===== src/rtl/mux_pkg.sv =====
// Shared constants and helpers for the N-way registered multiplexer.
// Round-robin arbitration is enabled by defining MUXN_RR_EN.
package mux_pkg;

    localparam int unsigned MUXN_MAX_WAYS = 16;

    // Select width for a given channel count (at least one bit).
    function automatic int unsigned sel_width(input int unsigned ways);
        return (ways <= 1) ? 1 : $clog2(ways);
    endfunction

endpackage


===== src/rtl/rr_pick.sv =====
// Combinational round-robin picker: first requester at or above ptr, wrapping.
// Only built when MUXN_RR_EN is defined; the steered build does not need it.
`ifdef MUXN_RR_EN
module rr_pick
    import mux_pkg::*;
#(
    parameter int unsigned WAYS = 4,
    parameter int unsigned SELW = sel_width(WAYS)
) (
    input  logic [WAYS-1:0] req_i,
    input  logic [SELW-1:0] ptr_i,
    output logic [SELW-1:0] grant_o,
    output logic            any_o
);

    logic [WAYS-1:0] rot_c;
    int unsigned     idx_c;

    // Rotate requests so bit k is the channel k places above ptr.
    assign rot_c = WAYS'({req_i, req_i} >> ptr_i);

    // Take the lowest rotated requester; with no requester the grant rests on ptr.
    always_comb begin
        grant_o = ptr_i;
        any_o   = 1'b0;
        idx_c   = 0;
        for (int unsigned k = 0; k < WAYS; k++) begin
            if (!any_o && rot_c[k]) begin
                any_o = 1'b1;
                idx_c = 32'(ptr_i) + k;
                if (idx_c >= WAYS) begin
                    idx_c = idx_c - WAYS;
                end
                grant_o = SELW'(idx_c);
            end
        end
    end

endmodule
`endif


===== src/rtl/mux_nway_reg.sv =====
// N-way, W-bit registered multiplexer with valid/ready on every channel.
// Grant comes from sel by default; defining MUXN_RR_EN switches to
// round-robin arbitration among valid channels with an internal pointer.
module mux_nway_reg
    import mux_pkg::*;
#(
    parameter int unsigned WIDTH = 32,
    parameter int unsigned WAYS  = 4,
    parameter int unsigned SELW  = sel_width(WAYS)
) (
    input  logic                  clk,
    input  logic                  rst,
    input  logic [WAYS*WIDTH-1:0] in_data,
    input  logic [WAYS-1:0]       in_valid,
    output logic [WAYS-1:0]       in_ready,
    input  logic [SELW-1:0]       sel,
    output logic [WIDTH-1:0]      out_data,
    output logic [SELW-1:0]       out_sel,
    output logic                  out_valid,
    input  logic                  out_ready
);

    logic [WIDTH-1:0] ch_data_c [WAYS];
    logic [WIDTH-1:0] grant_data_c;
    logic [SELW-1:0]  grant_c;
    logic             grant_vld_c;
    logic             grant_ok_c;
    logic             load_c;
    logic             accept_c;

    logic [WIDTH-1:0] out_data_q, out_data_d;
    logic [SELW-1:0]  out_sel_q, out_sel_d;
    logic             out_valid_q, out_valid_d;

    // Unpack channel data into an array.
    for (genvar i = 0; i < WAYS; i++) begin : g_unpack
        assign ch_data_c[i] = in_data[i*WIDTH +: WIDTH];
    end

`ifdef MUXN_RR_EN
    logic [SELW-1:0] ptr_q, ptr_d;
    logic            rr_any_c;

    rr_pick #(
        .WAYS (WAYS),
        .SELW (SELW)
    ) u_rr_pick (
        .req_i   (in_valid),
        .ptr_i   (ptr_q),
        .grant_o (grant_c),
        .any_o   (rr_any_c)
    );

    assign accept_c = !rst && load_c && grant_ok_c && rr_any_c && grant_vld_c;

    // Pointer moves just past the granted channel on every acceptance.
    always_comb begin
        ptr_d = ptr_q;
        if (accept_c) begin
            ptr_d = (32'(grant_c) == WAYS - 1) ? '0 : grant_c + SELW'(1);
        end
    end

    // Round-robin pointer register.
    always_ff @(posedge clk) begin
        if (rst) begin
            ptr_q <= '0;
        end else begin
            ptr_q <= ptr_d;
        end
    end
`else
    assign grant_c  = sel;
    assign accept_c = !rst && load_c && grant_ok_c && grant_vld_c;
`endif

    assign grant_ok_c = (32'(grant_c) < WAYS);
    assign load_c     = !out_valid_q || out_ready;

    // Route the granted channel's data and valid; out-of-range grants read as idle.
    always_comb begin
        grant_data_c = '0;
        grant_vld_c  = 1'b0;
        for (int unsigned i = 0; i < WAYS; i++) begin
            if (grant_c == SELW'(i)) begin
                grant_data_c = ch_data_c[i];
                grant_vld_c  = in_valid[i];
            end
        end
    end

    // At most one ready bit, only when the stage can load and not in reset.
    always_comb begin
        in_ready = '0;
        if (!rst && load_c && grant_ok_c) begin
            in_ready = WAYS'(1) << grant_c;
        end
    end

    // Output register next state: refill on accept, drain when idle, hold on stall.
    always_comb begin
        out_data_d  = out_data_q;
        out_sel_d   = out_sel_q;
        out_valid_d = out_valid_q;
        if (load_c) begin
            out_valid_d = accept_c;
            if (accept_c) begin
                out_data_d = grant_data_c;
                out_sel_d  = grant_c;
            end
        end
    end

    // Output register.
    always_ff @(posedge clk) begin
        if (rst) begin
            out_data_q  <= '0;
            out_sel_q   <= '0;
            out_valid_q <= 1'b0;
        end else begin
            out_data_q  <= out_data_d;
            out_sel_q   <= out_sel_d;
            out_valid_q <= out_valid_d;
        end
    end

    assign out_data  = out_data_q;
    assign out_sel   = out_sel_q;
    assign out_valid = out_valid_q;

endmodule


===== config.mk =====
export PLATFORM = asap7
export DESIGN_NAME = mux_nway_reg
export DESIGN_NICKNAME = d
export VERILOG_FILES = /design/src/rtl/mux_pkg.sv /design/src/rtl/rr_pick.sv /design/src/rtl/mux_nway_reg.sv
export SDC_FILE = /design/constraint.sdc
export NUM_CORES = 1
export LEC_CHECK = 0
export BUFFER_PORTS_ARGS = -buffer_cell BUFx2_ASAP7_75t_R
export CORE_MARGIN = 1.2
export CORE_UTILIZATION = 23
export CORNER = WC
export CTS_CLUSTER_DIAMETER = 30
export DETAILED_ROUTE_END_ITERATION = 10
export GPL_TIMING_DRIVEN = 0
export SKIP_LAST_GASP = 1
export SYNTH_ARGS = -nofsm -noshare
export SYNTH_HDL_FRONTEND = slang
export SYNTH_HIERARCHICAL = 1
export SYNTH_MINIMUM_KEEP_SIZE = 0
export SYNTH_SLANG_ARGS = --single-unit
export TNS_END_PERCENT = 30

===== constraint.sdc =====
# times in ps, capacitances in fF
create_clock -name clk -period 710 [get_ports clk]
set_clock_uncertainty 15 [all_clocks]
set_input_delay 35.5 -clock clk [delete_from_list [all_inputs] [get_ports clk]]
set_output_delay 35.5 -clock clk [all_outputs]
set_load 2 [all_outputs]

==> impl_results.md, run 1 <==
- Result of the run: finished clean
- Syn nets: around 600
- Average cell area after synthesis: 0.116 um2
- Sw frac: 0.306
- Final Hold Fails: 0
- Highest Clock Rate: 2350 MHz
- Area grow syn2layout: 32.5%
- Max IR drop VDD: 0.793 mV
- Routed WL: 1590 um
- Die W: 17.5 um
- Ys flop type: DFFHQNx1
- Family with the most delay on the worst path: simple AND/OR/NAND/NOR gates
- Synth Cell Area: 52.3 um2
- Static Leak: 0.827 uW
- Ports: around 180
- Total gr overflow: 0
- Largest fanout on the critical path: 10
- Via density: 5.93
- Setup crit start kind: register
- Starting Density: 0.234
- Synth top cells by count: 101 x INVx1, 96 x OA211x2, 64 x NAND2x1
- Clock power share: 0.202
- H-tree levels: 2
- Pwr dens: 2310 nW/um2
- Worst path max stage delay: 95 ps
- Synthesis Warnings: 32
- Slew headroom: 0.688
- Worst-skew pair later-pin latency: 81 ps
- Post-layout nets: approximately 770
- Psw: 49.0 uW
- # DRC: 0
- Worst path arrival time: between 300 and 400 ps
- Worst slew pin tran: approximately 100 ps
- Inserted Clock Buffers: 5
- Non-Filler Instances: 745
- Worst-path cell chain: NOR2x2, NOR2x2, BUFx2, AND3x1, BUFx2
- Flop pwr share: 0.330
- DPL Wire Length: between 1000 and 1500 um
- CP max-delay cell: DFFHQNx1
- Die ar.: about 300 um2
- Final Util: 0.311
- Top-count cell post-synth: INVx1
- Internal Pwr Total: 110 uW
- Routed vias: 4,415
- CTS max path bufs: 2
- CTS tree: built
- Sequential-to-total area share from yosys stat: 0.195
- HP Class: input pin to register
- Pins over their slew limit: 0
- CP Buf/Inv Count: 2
- Cells after Synth: 450
- Final period utilization: 0.599
- WHS: 6.02 ps
- CTS clock-pin slew for the worst setup and hold paths: 34 ps
- Post-DR wirelength/cell: approximately 2.1 um
- PortBufs: about 170
- Vias in the first global route: approximately 4,300
- Asr flop ratio synth: 0
- CP Class: register to primary output
- Dpl cells: around 730
- Share of cells above drive strength 1: 0.619
- RSZ-0062 raised after global routing: false
- Cell Rows: 55
- Die height: 17.5 um
- Final setup margin: 285 ps
- Maxcap violations: 0
- Top post-synthesis cells by area: OA211x2 21%, DFFHQNx1 20%, AO31x2 14%, NAND2x1 11%, INVx1 8.5%
- Largest area contributor in the netlist: OA211x2
- RD Place Congestion: 0.521
- Final setup vio count: 0
- Post-CTS Resized: 0
- Tmin final: 425 ps
- Clk root buf: BUFx4
- Pre-CTS setup slack: 297 ps
- Critical Path Sink Type: primary output
- Synth cell types: 22
- GRT Overall Usage: 0.0624
- First-pass GRT wire length: 2310 um
- Clk sinks: 35
- Setup TNS: 0 ps
- Antenna Nets Post-Route: 0
- # diodes: 0
- Largest net degree at the start of global routing: 11
- Comb power frac: 0.468
- Core area: 223 um2
- Iteration-0 DRC Markers: a little over 70
- Synth Register Bits: 35
- Worst path required time: 660 ps
- Router iterations before antenna repair: 4
- Post-synth top area share: 0.214
[final timing paths]
| check | start | to | slack (ps) | cells after the start |
|---|---|---|---|---|
| setup reg to reg | out_valid | out_data[30] | 298 | 7 |
| setup / recovery | out_valid | in_ready[2] | 285 | 5 |
| hold reg to reg | out_sel[0] | out_sel[0] | 72 | 1 |
| hold / removal | out_ready | out_valid | 6 | 5 |
[cell usage in the layout (no fill, tap or decap)]
master and instances:
AND2x4 2, AND3x1 5, AND4x1 1, AO211x2 2
AO21x1 1, AO31x2 32, AOI211x1 2, AOI21x1 1
BUFx10 1, BUFx12f 2, BUFx2 201, BUFx3 15
BUFx4 5, BUFx4f 3, BUFx6f 29, DFFHQNx1 35
INVx1 101, INVx2 1, INVx3 1, NAND2x1 64
NAND3x2 1, NOR2x1 32, NOR2x2 2, OA211x2 96
[power groups by stage]
stage / Sequential (uW) / Combinational [uW] / Clock, uW
after floorplan: 54.4 / 53.3 / 0
after global placement: 54.5 / 75.1 / 0
after detailed placement: 54.5 / 75.3 / 0
after CTS: 52.8 / 75.8 / 33.2
after global routing: 52.9 / 79.0 / 34.3
final: 52.8 / 74.9 / 32.2
[sequential cells by signal (all words and copies together), names as in the netlist]
signal     count
out_sel        2
out_data      32
out_valid      1
[cell type report]
type	instances	area, um2
fill	1116	154
multi-input combinational	241	29.5
timing repair buffer	177	12.9
sequential	35	10.2
buffer	71	8.02
inverter	103	4.55
tap	110	3.21
clock buffer	8	0.860
[routing by layer]
layer | vias up | routed length [um] | GRT usage
M7 | - | 0 | 0
M3 | 236 | 680 | 0.115
M6 | 0 | 0 | 0
M4 | 104 | 135 | 0.0261
M5 | 0 | 131 | 0.0305
M2 | 2259 | 640 | 0.136
M1 | 1816 | - | -
[cell families (layout without fill, tap and decap cells)]
family,count (synthesis),in the layout,synth area share
buffers and inverters,174,359,0.240
AOI/OAI and AO/OA,134,134,0.377
and+or+nand+nor,107,107,0.188
DFF,35,35,0.195
[metrics by stage]
step           total power, uW  area, um2
4_1_cts                    162       69.2
3_3_place_gp               130       68.2
6_report                   160       69.2
3_5_place_dp               130       68.2
5_1_grt                    166       69.2
2_1_floorplan              108       52.3
[repair_timing]
item / CTS / global route
setup buffers: 0 / 0
hold buffers: 3 / 0
endpoints found under the hold margin: 3 / 0
[worst min-delay path: stages]
cell     delay [ps]
BUFx2            21
NOR2x2           14
INVx1            14
AOI21x1          14
BUFx2            27
No activity file was read; power rests on OpenSTA's default activity.
==> run 2, diff against run 1 <==
==> constraint.sdc (replaced) <==
# times in ps, capacitances in fF
create_clock -name clk -period 430 [get_ports clk]
set_clock_uncertainty 15 [all_clocks]
set_input_delay 21.5 -clock clk [delete_from_list [all_inputs] [get_ports clk]]
set_output_delay 21.5 -clock clk [all_outputs]
set_load 2 [all_outputs]
==> run 2 against run 1 <==
Compared with the run above:
- clock power increased by 66%
- register-to-register slack worse by 280 ps
- first-iteration DRC count up 11%
- global-route usage barely moved
- largest cell class unchanged
- non-clock buffer count is 5 higher
- total power up 65%
- die area is the same
- critical endpoint is now out_data[24]
- highest routed layer unchanged
- via count up 0.23%
==> impl_results.md, run 2 (synthesis results as in run 1) <==
- Placed inst area: 68.2 um2 (unchanged)
- RSZ-0062 raised after global routing: false
- Worst-skew pair later-pin latency: 81 ps (about the same)
- Die ar.: 305 um2 (unchanged)
- Die height: 17.5 um (unchanged)
- Psw: 81.1 uW (+66%)
- Routed vias: 4,425 (+0.23%)
- RD Place Congestion: 0.521 (unchanged)
- DPL Wire Length: 1280 um (unchanged)
- Worst path arrival time: 463 ps (+88 ps)
- Largest fanout on the critical path: 10 (unchanged)
- # diodes: 0 (unchanged)
- Iteration-0 DRC Markers: 79 (+11%)
- HP Class: input pin to register
- Tmin final: 412 ps
- CTS tree: built
- Largest net degree at the start of global routing: 11 (unchanged)
- Setup TNS: 0 ps (unchanged)
- Total gr overflow: 0 (unchanged)
- Ports: 176 (unchanged)
- Cell Rows: 55 (unchanged)
- Antenna Nets Post-Route: 0 (unchanged)
- Reg-to-reg endpoint: out_data[24]
- Starting Density: 0.234 (unchanged)
- # DRC: 0 (unchanged)
- Via density: 5.90 (-0.44%)
- Critical Path Sink Type: register
- Worst slew pin tran: 99.7 ps (-0.0609 ps)
- GRT Overall Usage: 0.0627 (+0.000226)
- R2R Path Start: out_valid
- Slew headroom: 0.689 (about the same)
- Pins over their slew limit: 0 (unchanged)
- R2R cell count: 7 (unchanged)
- Clk sinks: 35 (unchanged)
- Pwr dens: 3800 nW/um2 (+64%)
- Hold Path Sink: out_valid
- Postcts setup bufs: 0 (unchanged)
- Worst hold start: out_ready
- CTS clock-pin slew for the worst setup and hold paths: 34 ps (about the same)
- Clk root buf: BUFx4
- Vias in the first global route: 4,352 (+1.0%)
- CP Class: register to register
- Post-layout nets: 776 (+0.65%)
- Final setup vio count: 0 (unchanged)
- Worst path required time: 480 ps (-179 ps)
- Final Hold Fails: 0 (unchanged)
- Result of the run: finished clean
- Flop pwr share: 0.330 (about the same)
- Die W: 17.5 um (unchanged)
- CTS max path bufs: 2 (unchanged)
- Internal Pwr Total: 182 uW (+66%)
- Highest Clock Rate: 2430 MHz
- Static Leak: 0.833 uW (+0.79%)
- PortBufs: 174 (unchanged)
- Flop2flop setup slack: 18 ps (-280 ps)
- Share of cells above drive strength 1: 0.622 (+0.00298)
- Fin area: 69.6 um2 (+0.55%)
- Max reg flops: 32 (unchanged)
- Core area: 223 um2 (unchanged)
- Router iterations before antenna repair: 4 (unchanged)
- Commonest non-fill, non-tap cell in the layout: BUFx2
- Comb power frac: 0.469 (about the same)
- Hold depth: 6 (+1)
- Inserted Clock Buffers: 5 (unchanged)
- First-pass GRT wire length: 2320 um (+0.61%)
- Final period utilization: 0.959
- Maxcap violations: 0 (unchanged)
- Post-DR wirelength/cell: 2.13 um (-0.23%)
- Max IR drop VDD: 1.31 mV (+65%)
- Setup crit start kind: register
- Area grow syn2layout: 33.2%
- Most frequent cells in the layout: 205 x BUFx2, 101 x INVx1, 96 x OA211x2
- Sw frac: 0.307 (+0.000596)
- H-tree levels: 2 (unchanged)
- Clock power share: 0.202 (about the same)
- Routed WL: 1600 um (+0.44%)
==> run 2: cell count changes in the layout (fill, tap and decap cells not counted), sizes merged <==
cell / delta
BUF: +5
==> run 2: power groups by stage <==
stage,combinational [uW],sequential [uW],clock (uW)
after floorplan,87.7,89.8,0
after global placement,124,90.0,0
after detailed placement,124,90.0,0
after CTS,125,87.2,54.7
after global routing,131,87.4,56.7
final,124,87.2,53.3
==> run 2: how the worst max path moves through the flow <==
stage	from	endpoint	slack, ps	depth (start not counted)
6_report	out_valid	out_data[24]	18	7
5_1_grt	out_valid	out_data[24]	3	7
4_1_cts	out_valid	in_ready[1]	13	5
3_5_place_dp	out_valid	out_data[24]	17	7
3_3_place_gp	out_valid	out_data[24]	17	7
2_1_floorplan	out_valid	out_data[0]	40	7
==> run 2: per-stage QoR <==
step	setup slack [ps]	hold slack, ps	util	total power [uW]	cells
finish	17.8	16.0	0.312	264	750
global route	2.68	14.9	0.312	275	750
CTS	12.6	12.8	0.312	267	750
detailed placement	16.7	43.0	0.306	214	734
global placement	16.5	43.7	0.306	214	734
floorplan	40.3	-2.18	-	177	450
==> run 2: final cells by class <==
| class | count | area [um2] |
|---|---|---|
| repair buffers | 182 | 13.3 |
| multi-input cells | 241 | 29.5 |
| clock buffers | 8 | 0.860 |
| fillers | 1122 | 153 |
| plain buffers | 71 | 8.03 |
| well taps | 110 | 3.21 |
| inverters | 103 | 4.55 |
| flip-flops and latches | 35 | 10.2 |
==> run 2: routing by layer <==
layer	vias to the layer above	GRT usage	routed length, um
M3	236	0.115	683
M1	1826	-	-
M7	-	0	0
M4	104	0.0257	133
M2	2259	0.136	645
M6	0	0	0
M5	0	0.0307	132
==> run 2: what timing repair did <==
item | CTS | global route
gates resized for setup | 0 | 1
hold buffers | 8 | 0
endpoints found under the setup margin | 0 | 3
endpoints found under the hold margin | 3 | 0
==> run 2: worst max-delay path, stage by stage (launching register included) <==
cell and delay [ps]:
DFFHQNx1 95, NOR2x2 31, NOR2x2 27, BUFx3 54, BUFx3 62, AO31x2 43
OA211x2 40, BUFx6f 23
==> run 3, diff against run 2 <==
--- a/config.mk
+++ b/config.mk
@@ -12,6 +12,7 @@
 export CTS_CLUSTER_DIAMETER = 30
 export DETAILED_ROUTE_END_ITERATION = 10
 export GPL_TIMING_DRIVEN = 0
+export PLACE_DENSITY = 0.49
 export SKIP_LAST_GASP = 1
 export SYNTH_ARGS = -nofsm -noshare
 export SYNTH_HDL_FRONTEND = slang
==> constraint.sdc (replaced) <==
# times in ps, capacitances in fF
create_clock -name clk -period 380 [get_ports clk]
set_clock_uncertainty 15 [all_clocks]
set_input_delay 19 -clock clk [delete_from_list [all_inputs] [get_ports clk]]
set_output_delay 19 -clock clk [all_outputs]
set_load 2 [all_outputs]
==> run 3 against run 2 <==
Compared with the run above:
- clock power rose by 41%
- critical path depth is the same
- global-route usage grew 0.067 points
- utilization rose by 0.39 points
- sequential power rose by 13%
- register-to-register slack worse by 6 ps
- total power rose by 20%
- die area did not move
- flip-flop and latch count did not move
- cell count up 0.53%
- largest power group unchanged
==> impl_results.md, run 3 (synthesis results as in run 1) <==
- H-tree levels: 2 (unchanged)
- RSZ-0062 raised after global routing: true
- Die height: 17.5 um (unchanged)
- Register area: 10.2 um2 (unchanged)
- RD Place Congestion: 0.539 (+3.4%)
- Post-layout nets: 780 (+0.52%)
- Result of the run: finished clean
- Worst path arrival time: 418 ps (-44 ps)
- Final period utilization: 0.970 (+0.0112)
- Iteration-0 DRC Markers: 63 (-20%)
- Critical Path Sink Type: register
- Flop2flop setup slack: 12 ps (-6 ps)
- First-pass GRT wire length: 2370 um (+2.2%)
- Largest fanout on the critical path: 10 (unchanged)
- CTS max path bufs: 2 (unchanged)
- Most frequent cells in the layout: 201 x BUFx2, 101 x INVx1, 96 x OA211x2
- Maxcap violations: 0 (unchanged)
- Highest Clock Rate: 2710 MHz (+12%)
- Clk sinks: 35 (unchanged)
- Final setup margin: 11.5 ps (-6.31 ps)
- Die W: 17.5 um (unchanged)
- Final Hold Fails: 0 (unchanged)
- # diodes: 0 (unchanged)
- Max IR drop VDD: 1.04 mV (-21%)
- Dpl cells: 734 (unchanged)
- PortBufs: 174 (unchanged)
- Area grow syn2layout: 34.9%
- Final setup vio count: 0 (unchanged)
- Slew headroom: 0.697 (+0.00876)
- Pre-CTS setup slack: -20.0 ps (-36.7 ps)
- Pins over their slew limit: 0 (unchanged)
- Die ar.: 305 um2 (unchanged)
- Pwr dens: 4480 nW/um2 (+18%)
- Post-DR wirelength/cell: 2.14 um (+0.72%)
- R2R cell count: 7 (unchanged)
- Share of cells above drive strength 1: 0.624 (+0.00235)
- Tmin final: 368 ps (-43.7 ps)
- Via density: 5.89 (-0.13%)
- Starting Density: 0.234 (unchanged)
- WHS: 15.7 ps (-0.308 ps)
- Worst slew pin tran: 96.9 ps (-2.80 ps)
- Reg-to-reg endpoint: out_data[23]
- Routed vias: 4,443 (+0.41%)
- Cell Rows: 55 (unchanged)
- # DRC: 0 (unchanged)
- Placed inst area: 68.2 um2 (+0.13%)
- R2R Path Start: out_valid
- Inserted Clock Buffers: 5 (unchanged)
- Area of the multi-input gates: 29.5 um2 (unchanged)
- Setup crit start kind: register
- Vias in the first global route: 4,618 (+6.1%)
- GRT Overall Usage: 0.0633 (+0.000670)
- Hold depth: 6 (unchanged)
- Ports: 176 (unchanged)
- HP Class: input pin to register
- Worst path required time: 430 ps (-51 ps)
- Largest net degree at the start of global routing: 12 (+1)
- Total gr overflow: 0 (unchanged)
- Worst hold start: out_ready
- Commonest non-fill, non-tap cell in the layout: BUFx2
- Max reg flops: 32 (unchanged)
- Routed WL: 1620 um (+1.3%)
- Static Leak: 0.855 uW (+2.5%)
- Worst-skew pair later-pin latency: 83 ps (+2 ps)
- CP Class: register to register
- Non-Filler Instances: 754 (+0.53%)
- Crit path launch: out_valid
- Fin area: 70.5 um2 (+1.3%)
- Hold Path Sink: out_valid
- CTS clock-pin slew for the worst setup and hold paths: 36 ps (+2 ps)
- CTS tree: built
- Core area: 223 um2 (unchanged)
- Antenna Nets Post-Route: 0 (unchanged)
- Fillers: 1,113 (-0.80%)
- Router iterations before antenna repair: 3 (-1)
- Clk root buf: BUFx4
- DPL Wire Length: 1310 um (+2.4%)
## run 3: cell count changes in the layout (fill, tap and decap cells not counted), sizes merged
cell / previous run / this run
BUF: 261 / 265
## run 3: area by class of cell
cell class                 count  share of cell area
clock buffer                   8              0.0159
tap                          110              0.0455
inverter                     103              0.0645
timing repair buffer         186               0.194
multi-input combinational    241               0.418
sequential                    35               0.145
buffer                        71               0.117
## run 3: what timing repair did
item / 4_1_cts / 5_1_grt
setup buffers: 3 / 1
hold buffers: 8 / 0
gates cloned: 0 / 0
endpoints found under the setup margin: 24 / 14
pin swaps: 0 / 2
hold endpoints to repair: 3 / 0
resized for setup: 6 / 4
## run 3: per-layer routing
layer | wire [um] | track usage | vias up
M7 | 0 | 0 | -
M6 | 0 | 0 | 0
M5 | 105 | 0.0256 | 2
M4 | 143 | 0.0273 | 113
M3 | 719 | 0.122 | 277
M2 | 646 | 0.136 | 2217
M1 | - | - | 1834
## run 3: where the power goes
part	switching (uW)	internal (uW)	total (uW)
Combinational	61.1	80.5	142
Sequential	2.17	96.3	98.5
Clock	30.9	44.4	75.2
## run 3: per-stage QoR
step | total power (uW) | setup TNS [ps] | util
floorplan | 201 | 0 | -
global placement | 242 | -420 | 0.306
detailed placement | 242 | -472 | 0.306
CTS | 319 | 0 | 0.316
global route | 329 | -2.48 | 0.316
finish | 316 | 0 | 0.316
## run 3: critical path, stage by stage, from the launching register on
cell      delay [ps]
DFFHQNx1          97
NOR2x2            29
NOR2x2            24
BUFx6f            41
BUFx6f            42
AO31x2            35
OA211x2           41
BUFx6f            24
## run 3: how the worst max path moves through the flow
stage,to,slack (ps)
finish,out_data[23],12
global route,out_data[23],-1
CTS,in_ready[2],6
detailed placement,out_data[4],-20
global placement,out_data[6],-18
floorplan,out_data[0],3
